$ cat config.mk
export PLATFORM = asap7
export DESIGN_NAME = instr_stream_encoder
export DESIGN_NICKNAME = d
export VERILOG_FILES = /design/src/rtl/instr_stream_encoder.sv
export SDC_FILE = /design/constraint.sdc
export NUM_CORES = 1
export LEC_CHECK = 0
export ABC_AREA = 1
export BUFFER_PORTS_ARGS = -buffer_cell BUFx3_ASAP7_75t_R
export CAP_MARGIN = 20
export CORE_AREA = 1 1 16.6 19.9
export CORNER = TC
export DETAILED_ROUTE_END_ITERATION = 7
export DIE_AREA = 0 0 17.6 20.9
export SLEW_MARGIN = 10
export SYNTH_ARGS = -nofsm -noshare
export SYNTH_HDL_FRONTEND = slang
export SYNTH_SLANG_ARGS = --single-unit
$ cat constraint.sdc
# times in ps, capacitances in fF
create_clock -name clk -period 840 [get_ports clk]
set_clock_uncertainty 20 [all_clocks]
set_input_delay 126 -clock clk [delete_from_list [all_inputs] [get_ports clk]]
set_output_delay 126 -clock clk [all_outputs]
set_load 1 [all_outputs]
$ cat src/rtl/instr_stream_encoder.sv
// Instruction stream encoder: takes symbolic instructions over valid/ready,
// encodes them with the 6-bit opcode map and writes them to consecutive words.
module instr_stream_encoder #(
  parameter logic [31:0] BASE_ADDR = 32'h0000_0000,
  parameter int          DEPTH     = 256
) (
  input  logic        clk,
  input  logic        rst,
  input  logic        start,
  input  logic        in_valid,
  output logic        in_ready,
  input  logic [3:0]  in_kind,
  input  logic [4:0]  in_rs,
  input  logic [4:0]  in_rt,
  input  logic [4:0]  in_rd,
  input  logic [4:0]  in_shamt,
  input  logic [5:0]  in_funct,
  input  logic [15:0] in_imm,
  input  logic [25:0] in_target,
  input  logic        in_last,
  output logic        mem_we,
  output logic [31:0] mem_addr,
  output logic [31:0] mem_wdata,
  output logic [16:0] count,
  output logic        done,
  output logic        err_kind,
  output logic        err_full
);

  // state    | meaning
  // S_IDLE   | waiting for start
  // S_ACCEPT | in_ready high, waiting for a transfer
  // S_WRITE  | mem_we high for the latched word
  // S_DONE   | one-cycle done pulse
  localparam logic [1:0] S_IDLE   = 2'd0;
  localparam logic [1:0] S_ACCEPT = 2'd1;
  localparam logic [1:0] S_WRITE  = 2'd2;
  localparam logic [1:0] S_DONE   = 2'd3;

  localparam logic [16:0] DEPTH_C = 17'(DEPTH);

  logic [1:0]  state;
  logic        last_q;
  logic        legal;
  logic [5:0]  op;
  logic [31:0] enc;
  logic [16:0] count_nxt;

  assign op        = {2'b00, in_kind};
  assign legal     = (in_kind <= 4'd8);
  assign count_nxt = count + 17'd1;

  always_comb begin
    enc = 32'h0;
    case (in_kind)
      4'd0:                         enc = {op, in_rs, in_rt, in_rd, in_shamt, in_funct};
      4'd1, 4'd2, 4'd3, 4'd4, 4'd5: enc = {op, in_rs, in_rt, in_imm};
      4'd6, 4'd8:                   enc = {op, in_target};
      4'd7:                         enc = {op, in_rs, 21'b0};
      default:                      enc = 32'h0;
    endcase
  end

  always_ff @(posedge clk) begin
    if (rst) begin
      state     <= S_IDLE;
      last_q    <= 1'b0;
      mem_addr  <= BASE_ADDR;
      mem_wdata <= 32'h0;
      count     <= 17'd0;
      err_kind  <= 1'b0;
      err_full  <= 1'b0;
    end else begin
      case (state)
        S_IDLE: begin
          if (start) begin
            state    <= S_ACCEPT;
            mem_addr <= BASE_ADDR;
            count    <= 17'd0;
            err_kind <= 1'b0;
            err_full <= 1'b0;
          end
        end
        S_ACCEPT: begin
          if (in_valid) begin
            if (legal) begin
              mem_wdata <= enc;
              last_q    <= in_last;
              state     <= S_WRITE;
            end else begin
              // illegal kinds are consumed but never written
              err_kind <= 1'b1;
            end
          end
        end
        S_WRITE: begin
          mem_addr <= mem_addr + 32'd4;
          count    <= count_nxt;
          if (last_q) begin
            state <= S_DONE;
          end else if (count_nxt == DEPTH_C) begin
            err_full <= 1'b1;
            state    <= S_DONE;
          end else begin
            state <= S_ACCEPT;
          end
        end
        default: state <= S_IDLE;
      endcase
    end
  end

  assign in_ready = (state == S_ACCEPT);
  assign mem_we   = (state == S_WRITE);
  assign done     = (state == S_DONE);

endmodule

==> flow_metrics.tcl, run 1 <==
set metrics [dict create \
    cts_max_level 3 \
    endpoint_kind "output pin" \
    initial_utilization_pct 24.7 \
    die_h_um 20.9 \
    cpMaxStageDelayCell "DFFHQNx1" \
    m3_length_um 859 \
    ir_drop_mv 0.863 \
    finalHoldViolCount 0 \
    syn_area_um2 71.7 \
    synth-seq-area-share_pct 33.3 \
    maxCapViolCount 0 \
    path_clk_slew_ps 27 \
    drc 0 \
    drtAntennaViolNets 0 \
    path_max_fanout 19 \
    fillers 1409 \
    m2Wirelength_um 709 \
    synth_largest_area_cell "DFFHQNx1" \
    synth-seq-cells 82 \
    hpwl_um 1420 \
    syn2layout_area_growth_pct 24.7 \
    reg2reg_to "mem_addr[25]$_SDFFE_PP0P_" \
    dp_cells 864 \
    gp_congestion 0.551 \
    clockRootBuffer "BUFx4" \
    fmax_mhz 2230 \
    portBuffers 158 \
    ff2ff_setup_slack_ps 424 \
    finalNonFillerCells 879 \
    power_leakage_nw 87.2 \
    critPathMaxStageDelay_ps 108 \
    pwr_density_cell_nw_per_um2 2880 \
    crit_type "flip-flop to output pin" \
    maxSlewViolCount 0 \
    grt_util_all_layers_pct 6.07 \
    fin_nets 814 \
    hold_buffers 0 \
    relSlewSlack_pct 37.7 \
    hp-start "err_full$_SDFFE_PP0P_" \
    finalSetupTns_ps 0 \
    layout_common_cells "BUFx3, INVx1, DFFHQNx1, OA21x2, NAND2x1" \
    postSynthAreaPerCell_um2 0.120 \
    wirelength_um 1830 \
    worstMarginPinSlew_ps 199 \
    clockBufferDepth 2 \
    cts_resized 0 \
    dp_slack_ps 374 \
    clk_latency_ps 66 \
    setup_viol 0 \
    period_share_pct 53.4 \
    grt_pass1_wl_um 2810 \
    syn_inst 596 \
    cts.sinks 82 \
    coreArea_um2 290 \
    required_ps 694 \
    crit_chain "INVx2 -> NOR2x2 -> BUFx3" \
    worstHoldEndpoint "err_full$_SDFFE_PP0P_" \
    tritoncts "done" \
    die_w_um 17.6 \
    numCtsBuffers 9 \
    fin_crit_ps 448 \
    antenna_cells 0 \
    dieArea_um2 368 \
    synth_area_leaders "DFFHQNx1, OA21x2, NAND2x1" \
    grt-ovfl-total 0 \
    setup_slack_ps 392 \
    wl_per_cell_um 2.09 \
    viasPerCell 6.43 \
    cp-start-kind "flip-flop" \
    num_io_pins 163 \
    final_common_cell "BUFx3" \
    yosysTopAreaCellShare_pct 33.3 \
    cts_setup_buffers 0 \
    dr.pass1.iters 4 \
    worstRegToRegCells 8 \
    path_delay_family "flip-flops" \
    whs_path_depth 1 \
    via_count 5651 \
    synth_warnings 1 \
    first_global_vias 5369 \
    r2r_start "state[0]$_SDFFE_PP0P_" \
    rsz0062_at_grt "no" \
    outcome "finished clean" \
    cp_num_buf_inv 2 \
    crit_arrival_ps 302 \
    drive_above_1_share_pct 40.8 \
    wl_m4_um 206 \
    grt_max_degree 58 \
    rows 69 \
    synth_cell_type_count 40 \
    first_iter_violations 148 \
    min_path_type "flip-flop to flip-flop" \
]
metrics by stage:
stage	util, %	hold slack, ps	cell area, um^2	power, mW
after floorplan	-	30.2	71.8	0.158
after global placement	30.1	32.0	87.3	0.174
after detailed placement	30.1	32.0	87.3	0.174
after CTS	30.9	31.6	89.4	0.260
after global routing	30.9	33.2	89.4	0.265
final	30.9	31.0	89.4	0.257
routing by layer:
layer	track usage (%)	vias up	share of wire, %
M1	-	2293	-
M2	12.9	2992	39
M3	11.8	295	47
M4	3.42	71	11
M5	1.62	0	3.2
M6	0	0	0
M7	0	-	0
kinds of logic (layout without fill, tap and decap cells):
group	after synthesis	in the layout	share of synthesized area, %
flops	82	82	33.3
xor+xnor	4	4	0.915
buf+inv	136	278	10.2
simple gates	186	186	25.4
compound gates	187	187	30.1
other cells	1	4	0.0610
layout make-up:
type | count | area, um^2 | share of cell area [%]
clock buffer | 14 | 2.00 | 2.23
clock inverter | 1 | 0.117 | 0.130
multi-input combinational | 377 | 40.4 | 45.2
sequential | 82 | 23.9 | 26.7
tap | 138 | 4.02 | 4.50
inverter | 103 | 4.74 | 5.30
timing repair buffer | 160 | 14.0 | 15.7
tie | 4 | 0.175 | 0.196
where the power goes:
part / switching (mW) / leakage [nW] / internal [mW]
registers: 0.00237 / 18.0 / 0.120
clock network: 0.0424 / 2.83 / 0.0462
logic: 0.0235 / 66.4 / 0.0230
total: 0.0682 / 87.2 / 0.189
registers in the layout, indices dropped and copies added (netlist names):
register	count
last_q	1
mem_wdata	30
count	17
mem_addr	30
err_full	1
err_kind	1
state	2
worst register-to-register path: stages (launching register included):
cell and delay [ps]:
DFFHQNx1 108, INVx2 35, AO21x1 29, BUFx3 49
INVx1 81, AND4x1 51, NAND2x1 15, OAI21x1 16
AOI21x1 11
synth_stat cells:
cell / n
OAI22x1: 8
XOR2x2: 3
XOR2x1: 1
INVx4: 1
OA21x2: 58
AOI22x1: 2
BUFx6f: 2
INVx3: 1
AOI221x1: 2
AOI21x1: 26
NAND3x2: 2
INVx1: 91
AO21x1: 22
OR3x1: 6
OA211x2: 14
AO221x1: 16
BUFx2: 29
NOR3x1: 2
OR4x1: 5
DFFHQNx1: 82
INVx2: 10
AND4x1: 8
AO32x1: 14
AND2x2: 17
OAI21x1: 11
TIELOx1: 1
NAND2x1: 50
AND3x4: 1
OA22x2: 2
NOR2x1: 42
NOR2x2: 8
AND3x1: 33
NAND3x1: 2
AOI211x1: 2
AND4x2: 1
BUFx3: 2
NAND2x2: 7
AO22x1: 10
AND5x1: 1
OR2x2: 1
worst max-delay path by stage:
stage	start	endpoint	cells after the start
after floorplan	in_kind[1]	mem_wdata[20]$_SDFFE_PP0P_	6
after global placement	in_kind[1]	mem_wdata[27]$_SDFFE_PP0P_	8
after detailed placement	in_kind[1]	mem_wdata[27]$_SDFFE_PP0P_	8
after CTS	state[0]$_SDFFE_PP0P_	mem_we	3
after global routing	state[0]$_SDFFE_PP0P_	mem_we	3
final	state[0]$_SDFFE_PP0P_	mem_we	3
(Power assumes the default switching activity.)
==> run 2: changes to the inputs <==
==> constraint.sdc (replaced) <==
# times in ps, capacitances in fF
create_clock -name clk -period 364 [get_ports clk]
set_clock_uncertainty 20 [all_clocks]
set_input_delay 54.6 -clock clk [delete_from_list [all_inputs] [get_ports clk]]
set_output_delay 54.6 -clock clk [all_outputs]
set_load 1 [all_outputs]
==> run 2 against run 1 <==
  * Setup slack got worse by 350 ps
  * Core utilization increased by 0.58 points
  * Via count is 1.8% higher
  * Sequential share of layout area fell by 0.49 points
  * Critical path type is now flip-flop to flip-flop
  * Critical path depth increased by 6
==> flow_metrics.tcl, run 2 (synthesis results as in run 1) <==
set metrics [dict create \
    finalSetupTns_ps 0 \
    internal_power_mw 0.480 \
    fin_crit_ps 326 \
    portBuffers 158 \
    postPlaceCellArea_um2 88.2 \
    hp-start "in_kind[0]" \
    worstMarginPinSlew_ps 108 \
    die_w_um 17.6 \
    whs_path_depth 3 \
    comb_power_share_pct 17.4 \
    crit_top_cell "NOR2x2" \
    path_max_fanout 7 \
    outcome "finished clean" \
    antenna_cells 0 \
    wirelength_um 1840 \
    finalHoldViolCount 0 \
    wl_m4_um 209 \
    hpwl_um 1440 \
    pwr_density_cell_nw_per_um2 7010 \
    clkPwrFrac_pct 38.6 \
    rows 69 \
    grt_util_all_layers_pct 6.06 \
    drive_above_1_share_pct 41.9 \
    fin_area_um2 91.1 \
    numCtsBuffers 9 \
    crit_arrival_ps 359 \
    syn2layout_area_growth_pct 27.0 \
    multiInputGateArea_um2 40.4 \
    num_io_pins 163 \
    cts_resized 0 \
    min_path_type "input port to flip-flop" \
    top_regs "mem_addr: 30 flops, mem_wdata: 30 flops, count: 17 flops" \
    cpMaxStageDelayCell "DFFHQNx1" \
    relSlewSlack_pct 66.2 \
    layout_common_cells "BUFx3, INVx1, DFFHQNx1, OA21x2, NAND2x1" \
    path_clk_slew_ps 26 \
    rsz0062_at_grt "no" \
    first_global_vias 5500 \
    fin_nets 827 \
    drc 0 \
    grt_max_degree 32 \
    power_mw 0.638 \
    first_iter_violations 88 \
    grt-ovfl-total 0 \
    switching_power_mw 0.158 \
    period_share_pct 89.6 \
    wl_per_cell_um 2.06 \
    maxSlewViolCount 0 \
    critPathMaxStageDelay_ps 68 \
    clockBufferDepth 2 \
    crit_chain "NOR2x2 -> NAND2x2 -> NOR2x2 -> AND3x1 -> NAND3x2 -> NOR2x1 -> NAND2x1 -> OAI21x1 -> AOI21x1" \
    fillers 1385 \
    cts_max_level 3 \
    m3_length_um 862 \
    maxCapViolCount 0 \
    endpoint_kind "flip-flop" \
    gp_congestion 0.546 \
    clk_latency_ps 66 \
    coreArea_um2 290 \
    required_ps 397 \
    via_count 5753 \
    viasPerCell 6.44 \
    cp-start-kind "flip-flop" \
    dp_slack_ps 36.6 \
    final_common_cell "BUFx3" \
    worstRegToRegCells 9 \
    tritoncts "done" \
    worstHoldEndpoint "mem_wdata[29]$_SDFFE_PP0P_" \
    setup_slack_ps 37.7 \
    r2r_start "mem_addr[2]$_SDFFE_PP0P_" \
    dr.pass1.iters 4 \
    drtAntennaViolNets 0 \
    power_leakage_nw 89.7 \
    setup_viol 0 \
    regArea_um2 23.9 \
    die_h_um 20.9 \
    reg2reg_to "mem_addr[25]$_SDFFE_PP0P_" \
    fmax_mhz 3060 \
    post-route-util_pct 31.4 \
    grt_pass1_wl_um 2810 \
    crit_type "flip-flop to flip-flop" \
    sw_frac_of_total_pct 24.8 \
    ff2ff_setup_slack_ps 38 \
    clockRootBuffer "BUFx4" \
    ir_drop_mv 2.33 \
    cts.sinks 82 \
    initial_utilization_pct 24.7 \
    dieArea_um2 368 \
    m2Wirelength_um 707 \
    seq_power_share_pct 44.0 \
]
## run 2: changes by cell type in the layout (fill, tap and decap cells not counted)
cell / previous run / this run
BUFx10: 2 / 1
BUFx2: 0 / 5
BUFx24: 1 / 3
BUFx3: 160 / 170
BUFx4f: 2 / 1
INVx6: 1 / 0
## run 2: layer usage
metal / up-vias / global-route usage [%] / share of wire [%]
M1: 2320 / - / -
M2: 3076 / 12.9 / 38
M3: 291 / 11.8 / 47
M4: 66 / 3.32 / 11
M5: 0 / 1.68 / 3.2
M6: 0 / 0 / 0
M7: - / 0 / 0
## run 2: worst max-delay path by stage
stage | startpoint | end
after floorplan | mem_addr[2]$_SDFFE_PP0P_ | mem_addr[25]$_SDFFE_PP0P_
after global placement | mem_addr[2]$_SDFFE_PP0P_ | mem_addr[25]$_SDFFE_PP0P_
after detailed placement | mem_addr[2]$_SDFFE_PP0P_ | mem_addr[25]$_SDFFE_PP0P_
after CTS | state[0]$_SDFFE_PP0P_ | mem_we
after global routing | state[0]$_SDFFE_PP0P_ | mem_we
final | mem_addr[2]$_SDFFE_PP0P_ | mem_addr[25]$_SDFFE_PP0P_
## run 2: through the flow
stage	std cells	hold WS [ps]
after floorplan	599	30.2
after global placement	874	34.1
after detailed placement	874	34.3
after CTS	892	0.588
after global routing	893	0.00963
final	893	4.85
## run 2: worst max-delay path: cells and delay by family, from the launching register on
kind | cells | cell delay [ps]
compound gates | 2 | 27
flops | 1 | 68
simple gates | 7 | 196
## run 2: timing repair
item / in CTS / in global routing
endpoints found under the hold margin: 2 / 1
hold buffers: 2 / 1
setup buffers: 0 / 0
## run 2: layout make-up
type | instances | share of cell area (%)
clock buffer | 16 | 2.96
multi-input combinational | 377 | 44.4
sequential | 82 | 26.3
timing repair buffer | 173 | 16.6
tie | 4 | 0.192
inverter | 103 | 5.20
tap | 138 | 4.42
## run 2: power by group through the flow
stage	clock [mW]	sequential, mW	combinational (mW)
finish	0.246	0.281	0.111
global route	0.259	0.281	0.117
CTS	0.251	0.281	0.113
detailed placement	0	0.293	0.112
global placement	0	0.292	0.112
floorplan	0	0.292	0.0735
==> run 3: changes to the inputs <==
--- a/config.mk
+++ b/config.mk
@@ -8,10 +8,11 @@
 export ABC_AREA = 1
 export BUFFER_PORTS_ARGS = -buffer_cell BUFx3_ASAP7_75t_R
 export CAP_MARGIN = 20
-export CORE_AREA = 1 1 16.6 19.9
+export CORE_AREA = 1 1 13.4 16
 export CORNER = TC
 export DETAILED_ROUTE_END_ITERATION = 7
-export DIE_AREA = 0 0 17.6 20.9
+export DIE_AREA = 0 0 14.4 17
+export PLACE_DENSITY = 0.68
 export SLEW_MARGIN = 10
 export SYNTH_ARGS = -nofsm -noshare
 export SYNTH_HDL_FRONTEND = slang
==> run 3 against run 2 <==
  * Critical path depth stayed put
  * First-iteration DRC count is 68% higher
  * Via count is 0.21% higher
  * Power is 7.5% lower
  * Sequential power hardly changed
  * Register-to-register slack hardly changed
  * Die area is 33% lower
  * Worst hold slack worse by 0.68 ps
  * Highest routed layer unchanged
==> flow_metrics.tcl, run 3 (synthesis results as in run 1) <==
set metrics [dict create \
    pwr_density_cell_nw_per_um2 6600 \
    gp_congestion 0.549 \
    rows 55 \
    fin_nets 824 \
    top_regs "mem_addr: 30 flops, mem_wdata: 30 flops, count: 17 flops" \
    internal_power_mw 0.431 \
    finalHoldViolCount 0 \
    period_share_pct 89.9 \
    viasPerCell 6.69 \
    outcome "finished clean" \
    crit_arrival_ps 358 \
    rsz0062_at_grt "no" \
    worstHoldEndpoint "mem_wdata[28]$_SDFFE_PP0P_" \
    drive_above_1_share_pct 41.6 \
    power_mw 0.590 \
    power_leakage_nw 88.4 \
    drtAntennaViolNets 0 \
    coreArea_um2 184 \
    hpwl_um 1330 \
    wirelength_um 1700 \
    reg2reg_to "mem_addr[16]$_SDFFE_PP0P_" \
    comb_power_share_pct 18.8 \
    cts_max_level 3 \
    clockBufferDepth 2 \
    wl_m4_um 225 \
    first_global_vias 5779 \
    via_count 5765 \
    clockRootBuffer "BUFx4" \
    fmax_mhz 3060 \
    required_ps 394 \
    layout_common_cells "BUFx3, INVx1, DFFHQNx1, OA21x2, NAND2x1" \
    clk_latency_ps 66 \
    die_h_um 17 \
    wl_per_cell_um 1.97 \
    crit_type "flip-flop to flip-flop" \
    initial_utilization_pct 39.0 \
    maxCapViolCount 0 \
    first_iter_violations 148 \
    grt-ovfl-total 0 \
    sw_frac_of_total_pct 27.0 \
    m2Wirelength_um 623 \
    fin_area_um2 89.4 \
    dp_slack_ps 35.8 \
    antenna_cells 0 \
    portBuffers 158 \
    whs_path_depth 3 \
    worstRegToRegCells 9 \
    fin_crit_ps 327 \
    routed.top_layer "M5" \
    drc 0 \
    syn2layout_area_growth_pct 24.7 \
    hold_ws_ps 4.17 \
    fillers 981 \
    switching_power_mw 0.159 \
    clkPwrFrac_pct 33.8 \
    die_w_um 14.4 \
    hp-start "in_kind[2]" \
    endpoint_kind "flip-flop" \
    cp-start-kind "flip-flop" \
    path_clk_slew_ps 26 \
    grt_util_all_layers_pct 8.55 \
    r2r_start "mem_addr[2]$_SDFFE_PP0P_" \
    relSlewSlack_pct 64.3 \
    seq_power_share_pct 47.4 \
    m3_length_um 796 \
    postPlaceCellArea_um2 87.2 \
    final_common_cell "BUFx3" \
    grt_pass1_wl_um 2750 \
    ir_drop_mv 1.73 \
    numCtsBuffers 9 \
    tritoncts "done" \
    path_max_fanout 7 \
    setup_slack_ps 36.9 \
    maxSlewViolCount 0 \
    dr.pass1.iters 4 \
    setup_viol 0 \
    grt_max_degree 32 \
    cts.sinks 82 \
    worstMarginPinSlew_ps 114 \
    ff2ff_setup_slack_ps 37 \
    num_io_pins 163 \
    finalSetupTns_ps 0 \
    min_path_type "input port to flip-flop" \
    dieArea_um2 245 \
]
-- run 3: changes by cell type in the layout (fill, tap and decap cells not counted) --
cell    previous run  this run
INVx3              1         4
BUFx2              5         2
BUFx10             1         2
INVx6              0         1
BUFx24             3         1
BUFx4f             1         0
BUFx3            170       168
-- run 3: worst max-delay path: stages (launching register included) --
cell,delay (ps)
DFFHQNx1,68
NOR2x2,23
NAND2x2,21
NOR2x2,17
AND3x1,52
NAND2x2,41
NOR2x2,23
NOR2x1,17
INVx2,12
AOI221x1,16
-- run 3: routing by layer --
| layer | track usage [%] | vias to the layer above |
|---|---|---|
| M1 | - | 2315 |
| M3 | 16.9 | 311 |
| M5 | 2.37 | 0 |
| M6 | 0 | 0 |
| M7 | 0 | - |
| M2 | 17.2 | 3073 |
| M4 | 5.48 | 66 |
-- run 3: how the worst max path moves through the flow --
stage | start | end | depth (start not counted)
3_3_place_gp | mem_addr[2]$_SDFFE_PP0P_ | mem_addr[25]$_SDFFE_PP0P_ | 9
4_1_cts | mem_addr[2]$_SDFFE_PP0P_ | mem_addr[25]$_SDFFE_PP0P_ | 9
3_5_place_dp | mem_addr[2]$_SDFFE_PP0P_ | mem_addr[25]$_SDFFE_PP0P_ | 9
6_report | mem_addr[2]$_SDFFE_PP0P_ | mem_addr[16]$_SDFFE_PP0P_ | 9
5_1_grt | mem_addr[2]$_SDFFE_PP0P_ | mem_addr[16]$_SDFFE_PP0P_ | 9
2_1_floorplan | mem_addr[2]$_SDFFE_PP0P_ | mem_addr[25]$_SDFFE_PP0P_ | 10
-- run 3: stage by stage --
| step | utilization [%] | cells |
|---|---|---|
| after global routing | 48.7 | 862 |
| final | 48.7 | 862 |
| after global placement | 47.5 | 844 |
| after CTS | 48.7 | 862 |
| after detailed placement | 47.5 | 844 |
| after floorplan | - | 599 |
-- run 3: what timing repair did --
action / 4_1_cts / 5_1_grt
hold buffers: 2 / 0
hold endpoints to repair: 2 / 0
setup buffers: 0 / 0
resized for setup: 0 / 0
-- run 3: power groups by stage --
stage / Sequential, mW / Combinational [mW] / Clock (mW)
2_1_floorplan: 0.292 / 0.0735 / 0
3_3_place_gp: 0.292 / 0.110 / 0
3_5_place_dp: 0.292 / 0.111 / 0
4_1_cts: 0.280 / 0.112 / 0.201
5_1_grt: 0.280 / 0.117 / 0.210
6_report: 0.280 / 0.111 / 0.200
-- run 3: cell type report --
type | instances | area [um^2] | area share [%]
clock buffers | 12 | 1.76 | 1.97
tie cells | 4 | 0.175 | 0.196
well taps | 110 | 3.21 | 3.59
repair buffers | 170 | 14.8 | 16.6
flip-flops and latches | 82 | 23.9 | 26.7
inverters | 103 | 4.74 | 5.30
multi-input cells | 377 | 40.4 | 45.2
clock inverters | 4 | 0.335 | 0.375
